[src/rtl/uart_frame_pkg.sv]
// Shared types and constants for the UART framing stage.
package uart_frame_pkg;

  typedef enum logic [1:0] {
    ST_HUNT    = 2'd0,
    ST_LEN     = 2'd1,
    ST_PAYLOAD = 2'd2,
    ST_CHECK   = 2'd3
  } state_e;

  localparam logic [1:0] ERR_NONE    = 2'd0;
  localparam logic [1:0] ERR_LEN     = 2'd1;
  localparam logic [1:0] ERR_CHK     = 2'd2;
  localparam logic [1:0] ERR_TIMEOUT = 2'd3;

  localparam logic [7:0] DEFAULT_SOF_BYTE = 8'hA5;

endpackage

[src/rtl/rx_byte_strobe.sv]
// Turns the receiver's READY level into a one-cycle byte event plus its byte.
// ready_q resets high so a READY already asserted at reset release is not a byte.
module rx_byte_strobe (
  input  logic       clk,
  input  logic       rst,
  input  logic       ready,
  input  logic [7:0] data,
  output logic       byte_ev,
  output logic [7:0] rx_byte
);

  logic ready_q;
  logic ready_d;

  always_comb ready_d = ready;

  always_ff @(posedge clk) begin
    if (rst) ready_q <= 1'b1;
    else     ready_q <= ready_d;
  end

  // The receiver holds DATA stable while READY is high, so no extra capture flop.
  assign byte_ev = ready & ~ready_q;
  assign rx_byte = data;

endmodule

[src/rtl/uart_frame_decoder.sv]
// Frame decoder: SOF hunt, length check, payload streaming, additive checksum,
// and inter-byte timeout. Every output is registered.
module uart_frame_decoder
  import uart_frame_pkg::*;
#(
  parameter logic [7:0] SOF_BYTE     = DEFAULT_SOF_BYTE,
  parameter int         MAX_LEN      = 16,
  parameter int         TIMEOUT_CLKS = 100000
) (
  input  logic       i_CLK,
  input  logic       i_RST,
  input  logic       i_READY,
  input  logic [7:0] i_DATA,
  output logic       o_BYTE_VALID,
  output logic [7:0] o_BYTE,
  output logic [7:0] o_BYTE_IDX,
  output logic       o_FRAME_OK,
  output logic       o_FRAME_ERR,
  output logic [1:0] o_ERR_CODE,
  output logic [7:0] o_FRAME_LEN,
  output logic       o_BUSY
);

  localparam int               TMO_W     = $clog2(TIMEOUT_CLKS);
  localparam logic [TMO_W-1:0] TMO_LAST  = TMO_W'(TIMEOUT_CLKS - 1);
  localparam logic [7:0]       MAX_LEN_B = 8'(MAX_LEN);

  logic       byte_ev;
  logic [7:0] rx_byte;

  rx_byte_strobe u_strobe (
    .clk     (i_CLK),
    .rst     (i_RST),
    .ready   (i_READY),
    .data    (i_DATA),
    .byte_ev (byte_ev),
    .rx_byte (rx_byte)
  );

  state_e           state_q, state_d;
  logic [7:0]       len_q, len_d;
  logic [7:0]       sum_q, sum_d;
  logic [7:0]       idx_q, idx_d;
  logic [TMO_W-1:0] tmo_cnt_q, tmo_cnt_d;
  logic             byte_valid_q, byte_valid_d;
  logic [7:0]       byte_q, byte_d;
  logic [7:0]       byte_idx_q, byte_idx_d;
  logic             frame_ok_q, frame_ok_d;
  logic             frame_err_q, frame_err_d;
  logic [1:0]       err_code_q, err_code_d;
  logic [7:0]       frame_len_q, frame_len_d;
  logic             busy_q, busy_d;

  always_comb begin
    state_d      = state_q;
    len_d        = len_q;
    sum_d        = sum_q;
    idx_d        = idx_q;
    tmo_cnt_d    = tmo_cnt_q;
    byte_valid_d = 1'b0;
    byte_d       = byte_q;
    byte_idx_d   = byte_idx_q;
    frame_ok_d   = 1'b0;
    frame_err_d  = 1'b0;
    err_code_d   = err_code_q;
    frame_len_d  = frame_len_q;

    if (state_q == ST_HUNT) begin
      tmo_cnt_d = '0;
      if (byte_ev && rx_byte == SOF_BYTE) state_d = ST_LEN;
    end else if (byte_ev) begin
      // A byte landing on the expiry cycle takes priority over the timeout.
      tmo_cnt_d = '0;
      case (state_q)
        ST_LEN: begin
          if (rx_byte == 8'd0 || rx_byte > MAX_LEN_B) begin
            frame_err_d = 1'b1;
            err_code_d  = ERR_LEN;
            state_d     = ST_HUNT;
          end else begin
            len_d   = rx_byte;
            sum_d   = rx_byte;
            idx_d   = 8'd0;
            state_d = ST_PAYLOAD;
          end
        end
        ST_PAYLOAD: begin
          byte_valid_d = 1'b1;
          byte_d       = rx_byte;
          byte_idx_d   = idx_q;
          sum_d        = sum_q + rx_byte;
          idx_d        = idx_q + 8'd1;
          if (idx_q == len_q - 8'd1) state_d = ST_CHECK;
        end
        ST_CHECK: begin
          if (rx_byte == sum_q) begin
            frame_ok_d  = 1'b1;
            frame_len_d = len_q;
            err_code_d  = ERR_NONE;
          end else begin
            frame_err_d = 1'b1;
            err_code_d  = ERR_CHK;
          end
          state_d = ST_HUNT;
        end
        default: state_d = ST_HUNT;
      endcase
    end else if (tmo_cnt_q == TMO_LAST) begin
      frame_err_d = 1'b1;
      err_code_d  = ERR_TIMEOUT;
      tmo_cnt_d   = '0;
      state_d     = ST_HUNT;
    end else begin
      tmo_cnt_d = tmo_cnt_q + TMO_W'(1);
    end

    busy_d = (state_d != ST_HUNT);
  end

  always_ff @(posedge i_CLK) begin
    if (i_RST) begin
      state_q      <= ST_HUNT;
      len_q        <= '0;
      sum_q        <= '0;
      idx_q        <= '0;
      tmo_cnt_q    <= '0;
      byte_valid_q <= 1'b0;
      byte_q       <= '0;
      byte_idx_q   <= '0;
      frame_ok_q   <= 1'b0;
      frame_err_q  <= 1'b0;
      err_code_q   <= ERR_NONE;
      frame_len_q  <= '0;
      busy_q       <= 1'b0;
    end else begin
      state_q      <= state_d;
      len_q        <= len_d;
      sum_q        <= sum_d;
      idx_q        <= idx_d;
      tmo_cnt_q    <= tmo_cnt_d;
      byte_valid_q <= byte_valid_d;
      byte_q       <= byte_d;
      byte_idx_q   <= byte_idx_d;
      frame_ok_q   <= frame_ok_d;
      frame_err_q  <= frame_err_d;
      err_code_q   <= err_code_d;
      frame_len_q  <= frame_len_d;
      busy_q       <= busy_d;
    end
  end

  assign o_BYTE_VALID = byte_valid_q;
  assign o_BYTE       = byte_q;
  assign o_BYTE_IDX   = byte_idx_q;
  assign o_FRAME_OK   = frame_ok_q;
  assign o_FRAME_ERR  = frame_err_q;
  assign o_ERR_CODE   = err_code_q;
  assign o_FRAME_LEN  = frame_len_q;
  assign o_BUSY       = busy_q;

endmodule
[config.mk]
export PLATFORM = asap7
export DESIGN_NAME = uart_frame_decoder
export DESIGN_NICKNAME = d
export VERILOG_FILES = /design/src/rtl/uart_frame_pkg.sv /design/src/rtl/rx_byte_strobe.sv /design/src/rtl/uart_frame_decoder.sv
export SDC_FILE = /design/constraint.sdc
export NUM_CORES = 1
export LEC_CHECK = 0
export ABC_AREA = 1
export BUFFER_PORTS_ARGS = -buffer_cell BUFx2_ASAP7_75t_R
export CAP_MARGIN = 15
export CORE_UTILIZATION = 50
export CORNER = BC
export CTS_CLUSTER_SIZE = 10
export DETAILED_ROUTE_END_ITERATION = 7
export GPL_TIMING_DRIVEN = 0
export PLACE_DENSITY_LB_ADDON = 0.1
export RECOVER_POWER = 25
export SYNTH_ARGS = -nofsm -noshare
export SYNTH_HDL_FRONTEND = slang
export SYNTH_HIERARCHICAL = 1
export SYNTH_MINIMUM_KEEP_SIZE = 0
export SYNTH_SLANG_ARGS = --single-unit
export TNS_END_PERCENT = 30
[constraint.sdc]
# times in ps, capacitances in fF
create_clock -name i_CLK -period 515 [get_ports i_CLK]
set_clock_uncertainty 15 [all_clocks]
set_input_delay 77.25 -clock i_CLK [delete_from_list [all_inputs] [get_ports i_CLK]]
set_output_delay 77.25 -clock i_CLK [all_outputs]
set_load 3 [all_outputs]
# Word-level counts from Yosys, hierarchy flattened
# Cells that the tools add are included.
# totals
ff_bits	74
inputBits	11
output_inout_bits	30
wordCells	74
# classes
add_sub_neg	4
n_lt_le_gt_ge	1
n_eq_ne	10
n_mux	23
bitwise	6
reduce_logical	16
# op_table
operator	n
$pmux 8 s2	2
$mux 2	10
$add 17x1->17 const B	1
$eq 17x17->1 const B	1
$eq 8x8->1	2
$mux 8	2
$reduce_and 4->1	4
$add 8x1->8 const B	1
$add 8x8->8	1
$eq 8x8->1 const B	1
$gt 8x5->1 const B	1
$logic_not 8->1	1
$pmux 2 s2	2
$reduce_or 4->1	2
$sub 8x1->8 const B	1
$mux 1	6
$reduce_bool 2->1	3
$not 1->1	5
$eq 2x2->1 const B	2
$ne 3x1->1 const B	1
$ne 3x3->1 const B	1
$reduce_and 3->1	1
$reduce_or 3->1	1
$eq 2x1->1 const B	1
7 further kinds	7

# Depth between registers and ports, before layout
# Gate-level depths: netlist (run 1).
# logic_depth
ltp_word	7
depth_mapped	11
depth_no_buf	10

# Hierarchy
# The synthesis (run 1) kept the hierarchy.
# by_module_without_submodules
module	instances	cells_per_inst	area_each_um2	seq_area_each_um2
uart_frame_decoder	1	486	58.976	21.287
rx_byte_strobe	1	13	1.268	0.292

# Worst setup path after synthesis (run 1)
# Ideal clock, no wire load.
# synth_timing
path_kind	in2reg
start	input i_DATA[2]
end	register sum_q[6]
setup_ps	15.1
arrival_ps	254.4
t_required_ps	484.9
path_slack_ps	230.6
stages	11
path_buffers	1
path_cell_list	BUFx2 INVx1 NAND2x1 OAI21x1 AO21x1 AND2x2 OA21x2 FAx1 XOR2x2 AND2x2 OA21x2
# synth_via
elab_chain_cells	4
elab_cells_between_ends	7
classes_between	add/sub (1); order compare (1); eq/ne (1); mux (1); reduce/logical (3)
# synth_rtl
item	line	rtl
from (decl)	uart_frame_decoder.sv:13	input logic [7:0] i_DATA,
$gt 8x5->1 or $logic_not 8->1 (tied branches)	uart_frame_decoder.sv:76	if (rx_byte == 8'd0 || rx_byte > MAX_LEN_B) begin
$logic_or 1x1->1	uart_frame_decoder.sv:76	
$ne 2x2->1 (no source line)	n/a	
$reduce_and 4->1 (no source line)	n/a	
to (signal assigned)	uart_frame_decoder.sv:138	sum_q <= sum_d;
to (decl)	uart_frame_decoder.sv:42	logic [7:0] sum_q, sum_d;
# Several ways; a longest one is shown, not always the timed one.
# A chain may end at the register's enable or synchronous reset.

# Worst setup path in the final report (run 1)
# layout_timing
start	input i_DATA[3]
end	register sum_q[7]
# The elaborated chain is that of the path after synthesis.

==> metrics.md, run 1 <==
| Metric | Value |
|---|---|
| Outcome | `finished, final reports clean` |
| RSZ-0062 raised after global routing | `no` |
| Total power draw | `0.4003 mW` |
| Ys async rst share | `0` |
| CTS tree | `done` |
| Area of the multi-input gates | `32.11 um^2` |
| CP delay by family, top | `compound AO/OA/AOI/OAI gates` |
| Starting DRC count in detailed routing | `51` |
| Wire per inst | `1.638 um` |
| H-tree Lvls | `3` |
| Compound-cell area share of the yosys netlist | `0.2243` |
| Synth area leaders | `DFFHQNx1, OA21x2, NAND2x1` |
| Die span in y | `12.98 um` |
| CP Capture Type | `flop` |
| Cell variety after synth | `33` |
| Routability cong. | `0.5365` |
| Min-Delay Path Class | `flop to flop` |
| Syn_nets | `513` |
| CTS Hold Buffers Added | `0` |
| Share of post-route cells with drive strength above 1 | `0.3236` |
| Worst reg-to-reg path cell count | `9` |
| Worst Tran Pin Value | `88.43 ps` |
| Mapped cell area | `60.25 um^2` |
| DRC | `0` |
| IO buf count | `32` |
| FMAX | `3962 MHz` |
| Row count | `40` |
| Vias | `3892` |
| FF/Latch Area | `21.58 um^2` |
| Number of routed nets with antenna violations | `0` |
| Synth top cells by count | `INVx1, DFFHQNx1, OA21x2` |
| Crit path kind | `input port to flop` |
| Final Critical Period | `252.4 ps` |
| Drt total wl | `1027 um` |
| Die Wd | `12.98 um` |
| DIE AREA | `168.4 um^2` |
| Layout fillers | `700` |
| Gr ovfl total | `0` |
| DR vias/cell | `6.207` |
| Adder-Cell Fraction of Synth Area | `0.01452` |
| Pin count of the biggest net entering global routing | `13` |
| # IOs | `41` |
| Post-CTS Setup Inserts | `0` |
| Xor/xnor share of the synthesized area | `0.04259` |
| Peak per-stage delay on the critical path | `43 ps` |
| Vias in the first global route | `3773` |
| Yosys top cell area share | `0.3582` |
| Mapped Cells | `499` |
| Worst-path clk slew | `18 ps` |
| Area leader, netlist | `DFFHQNx1` |
| Synth-to-layout area growth | `10.77%` |
| Slew headroom | `0.7237` |
| HPWL after DPL | `804.7 um` |
| Worst path slowest cell | `OAI21x1` |
| CP Depth | `9` |
| Final setup viols | `0` |
| First-pass GRT wire length | `1710 um` |
| Layout Cells excl Fill | `627` |
| Core area | `117.8 um^2` |
| Startpoint types | `input port` |
| CP max FO | `10` |
| Most frequent cell after synthesis | `INVx1` |
| Primary flip-flop cell chosen by synthesis mapping | `DFFHQNx1` |
| Largest family of logic cells by synthesized area | `simple AND/OR/NAND/NOR gates` |
| Simple-gate portion of the synthesized area | `0.2515` |
| Pleak | `44.10 nW` |
| PostCTS Resize Cnt | `0` |
| Placed insts | `611` |
| Arr. time, crit path | `272 ps` |
| CP Buf/Inv Count | `3` |
| Max-cap viol count | `0` |
| #FFs+latches synth | `74` |
| Clk sinks | `74` |
| Worst hold slack | `21.22 ps` |
| Critical Path RT | `534 ps` |
| Pwr per Cell Area | `5998 nW/um^2` |
| Setup Total Neg Slack | `0 ps` |
| Max IR drop VDD | `2.875 mV` |
| CP cell instances | `BUFx2 > BUFx2 > OR4x1 > AOI21x1 > NAND2x2 > OAI21x1 > INVx5 > AO21x1 > AOI21x1` |
| Avg Inst Size Synth | `0.1207 um^2` |
| Worst-Skew Late Latency | `47 ps` |
| Initial Util | `0.5114` |
| Root buffer cell | `BUFx4` |
| Hold Crit Depth | `1` |
| Antenna diodes | `0` |
| 1st-pass router iterations | `3` |
| CTS buffer count | `9` |
| Clock buffer depth | `2` |
| Final hold viol count | `0` |
| Max Slew Vio Count | `0` |
| Final Cycle Share | `0.4901` |
| Post-layout net count | `556` |
| Synthesis Warnings | `33` |
| Register area share after synthesis | `0.3582` |
| All-Layer GR Usage | `0.07967` |
layout make-up:
class | count | area share
Sequential cell | 74 | 0.3234
Multi-Input combinational cell | 299 | 0.4811
Tap cell | 80 | 0.03496
Buffer | 25 | 0.02906
Clock inverter | 2 | 0.002622
Clock buffer | 14 | 0.02600
Inverter | 101 | 0.06795
Timing Repair Buffer | 32 | 0.03496
state kept, by name, summed over array words and instances (netlist names):
signal	flops
tmo_cnt_q	17
o_BYTE_IDX	8
o_BYTE_VALID	1
o_FRAME_LEN	8
o_FRAME_OK	1
sum_q	8
u_strobe/ready_q	1
o_BUSY	1
o_FRAME_ERR	1
o_BYTE	8
state_q	2
o_ERR_CODE	2
idx_q	8
len_q	8
worst paths after layout:
check              startpoint            end  slack, ps
max                 i_DATA[3]       sum_q[7]        263
min             o_ERR_CODE[0]  o_ERR_CODE[0]         21
max reg2reg  u_strobe/ready_q       idx_q[3]        270
min reg2reg     o_ERR_CODE[0]  o_ERR_CODE[0]         21
metrics by stage:
| stage | util | cell area, um^2 | setup slack (ps) |
|---|---|---|---|
| floorplan | - | 60.24 | 230.6 |
| CTS | 0.5672 | 66.82 | 266.9 |
| detailed placement | 0.5510 | 64.91 | 209.8 |
| finish | 0.5665 | 66.73 | 262.6 |
| global placement | 0.5510 | 64.91 | 210.7 |
| global route | 0.5665 | 66.73 | 256.6 |
report_power, final:
part | switching (mW) | internal, mW | total [mW]
Clock | 0.0798 | 0.0842 | 0.164
Sequential | 0.0000735 | 0.216 | 0.216
Combinational | 0.0130 | 0.00757 | 0.0206
per-layer routing:
metal | share of wire | track usage | vias to the layer above | wire [um]
M1 | - | - | 1644 | -
M2 | 0.44 | 0.1860 | 2092 | 447
M3 | 0.48 | 0.1544 | 117 | 491
M4 | 0.058 | 0.02465 | 39 | 60
M5 | 0.026 | 0.02570 | 0 | 27
M6 | 0 | 0 | 0 | 0
M7 | 0 | 0 | - | 0
layout by cell type, fill, tap and decap left out, types with 3 or more instances in the layout:
| master | netlist | routed |
|---|---|---|
| OAI21x1 | 20 | 20 |
| XOR2x2 | 7 | 7 |
| NOR2x2 | 6 | 6 |
| AO22x1 | 3 | 3 |
| INVx2 | 5 | 4 |
| BUFx2 | 20 | 53 |
| NOR2x1 | 38 | 38 |
| AOI211x1 | 4 | 4 |
| AO21x1 | 8 | 8 |
| BUFx4 | 0 | 9 |
| NAND2x1 | 49 | 49 |
| OA21x2 | 58 | 58 |
| INVx1 | 95 | 96 |
| OR4x1 | 6 | 6 |
| AOI21x1 | 25 | 25 |
| BUFx4f | 0 | 3 |
| AND2x2 | 11 | 11 |
| FAx1 | 3 | 3 |
| XNOR2x2 | 9 | 9 |
| NAND3x1 | 11 | 11 |
| DFFHQNx1 | 74 | 74 |
| BUFx3 | 3 | 3 |
| AND3x1 | 27 | 27 |
kinds of logic after synthesis:
logic type,Yosys count
xor+xnor,16
fa+ha+maj,5
simple gates,156
flops,74
compound gates,122
buf+inv,126
Note: power is estimated with default switching activity, not from simulation.
==> run 2: changes to the inputs <==
==> constraint.sdc (replaced) <==
# times in ps, capacitances in fF
create_clock -name i_CLK -period 250 [get_ports i_CLK]
set_clock_uncertainty 15 [all_clocks]
set_input_delay 37.5 -clock i_CLK [delete_from_list [all_inputs] [get_ports i_CLK]]
set_output_delay 37.5 -clock i_CLK [all_outputs]
set_load 3 [all_outputs]
==> metrics.md, run 2 (synthesis results as in run 1) <==
| Metric | Value |
|---|---|
| Outcome | `finished, final reports clean` |
| Final Cycle Share | `0.9504` |
| Worst-Skew Late Latency | `47 ps` |
| Vias | `3927` |
| Max IR drop VDD | `5.925 mV` |
| DRC | `0` |
| Most frequent cells in the layout | `INVx1, DFFHQNx1, BUFx2, OA21x2, NAND2x1` |
| Clock buffer depth | `2` |
| Wire per inst | `1.621 um` |
| Final hold viol count | `0` |
| Share of post-route cells with drive strength above 1 | `0.3387` |
| Min-Delay Path Class | `input port to flop` |
| Worst-path clk slew | `18 ps` |
| Max-cap viol count | `0` |
| Layout fillers | `694` |
| Core area | `117.8 um^2` |
| DIE AREA | `168.4 um^2` |
| Top reg by flops | `tmo_cnt_q` |
| Routability cong. | `0.5365` |
| Worst hold slack | `4.811 ps` |
| Top cell by count, worst path | `AOI21x1` |
| Max Slew Vio Count | `0` |
| Pwr per Cell Area | `12230 nW/um^2` |
| Final setup viols | `0` |
| Post-Place Setup Slack | `-15.44 ps` |
| Antenna diodes | `0` |
| Number of routed nets with antenna violations | `0` |
| CTS tree | `done` |
| Initial Util | `0.5114` |
| Placed insts | `611` |
| Layout Cells excl Fill | `638` |
| CP cell instances | `NAND2x1 > NOR2x1 > NAND3x1 > NAND2x1 > INVx1 > OAI21x1 > AOI21x1 > AOI21x1 > AOI21x1` |
| CP max FO | `6` |
| Arr. time, crit path | `258 ps` |
| First-pass GRT wire length | `1724 um` |
| Final Critical Period | `237.6 ps` |
| Root buffer cell | `BUFx4` |
| Area of the multi-input gates | `32.16 um^2` |
| Finished Core Util | `0.5752` |
| CP Capture Type | `flop` |
| RSZ-0062 raised after global routing | `no` |
| Pin count of the biggest net entering global routing | `13` |
| Die span in y | `12.98 um` |
| Drt total wl | `1034 um` |
| # IOs | `41` |
| Worst path slowest cell | `DFFHQNx1` |
| Row count | `40` |
| Most common cell after layout, fill and taps aside | `INVx1` |
| Crit path kind | `flop to flop` |
| Gr ovfl total | `0` |
| Critical Path RT | `270 ps` |
| All-Layer GR Usage | `0.08021` |
| Pleak | `45.00 nW` |
| FF/Latch Area | `21.58 um^2` |
| IO buf count | `32` |
| Startpoint types | `flop` |
| H-tree Lvls | `3` |
| CTS buffer count | `9` |
| Die Wd | `12.98 um` |
| Setup WS post-layout | `12.40 ps` |
| Peak per-stage delay on the critical path | `50 ps` |
| Synth-to-layout area growth | `12.49%` |
| 1st-pass router iterations | `2` |
| Clk sinks | `74` |
| Max reg flops | `17` |
| Starting DRC count in detailed routing | `69` |
| Worst Tran Pin Value | `76.77 ps` |
| Vias in the first global route | `3802` |
| DR vias/cell | `6.155` |
| HPWL after DPL | `804.7 um` |
| Post-layout net count | `567` |
| FMAX | `4209 MHz` |
| Slew headroom | `0.7601` |
==> run 2: cell types whose count changed in the layout (fill, tap and decap cells not counted), sizes merged <==
| cell | before | now |
|---|---|---|
| BUF | 71 | 82 |
==> run 2: repair_timing <==
action,4_1_cts,5_1_grt
hold endpoints to repair,5,0
resized for setup,0,1
hold buffers,8,0
setup buffers,0,3
setup endpoints to repair,0,14
==> run 2: worst paths after layout <==
kind              depth (start not counted)  slack [ps]             to           from
setup reg to reg                          9          12         o_BUSY       len_q[0]
hold reg to reg                           1          21  o_ERR_CODE[0]  o_ERR_CODE[0]
setup / recovery                          9          12         o_BUSY       len_q[0]
hold / removal                            3           5      o_BYTE[1]      i_DATA[1]
==> run 2: stage by stage <==
| stage | TNS [ps] | power, mW | area, um^2 |
|---|---|---|---|
| 6_report | 0 | 0.8285 | 67.77 |
| 5_1_grt | 0 | 0.8498 | 67.77 |
| 4_1_cts | 0 | 0.8347 | 67.40 |
| 3_5_place_dp | -188.2 | 0.5046 | 64.91 |
| 3_3_place_gp | -176.3 | 0.5043 | 64.91 |
| 2_1_floorplan | 0 | 0.4991 | 60.24 |
==> run 2: layout make-up <==
cell class                 count  share of cell area
buffer                        25             0.02969
clock buffer                  14             0.02560
clock inverter                 2            0.002582
inverter                     101             0.06691
multi-input combinational    299              0.4746
sequential                    74              0.3184
tap                           80             0.03442
timing repair buffer          43             0.04776
==> run 2: layer usage <==
metal | global-route usage | part of all wire | routed length [um] | vias to the layer above
M5 | 0.02496 | 0.025 | 26 | 0
M3 | 0.1570 | 0.48 | 498 | 113
M7 | 0 | 0 | 0 | -
M6 | 0 | 0 | 0 | 0
M2 | 0.1869 | 0.44 | 451 | 2110
M1 | - | - | - | 1666
M4 | 0.02417 | 0.054 | 56 | 38
==> run 2: power breakdown <==
group	internal, mW	leakage, nW	switching [mW]
registers	0.444	12.2	0.000151
clock network	0.173	1.53	0.165
logic	0.0181	31.3	0.0275
==> run 2: worst max-delay path: cells and delay by family (launching register included) <==
kind | cells | cell delay [ps]
and+or+nand+nor | 4 | 103
AOI/OAI and AO/OA | 4 | 45
DFF | 1 | 50
buffers and inverters | 1 | 10
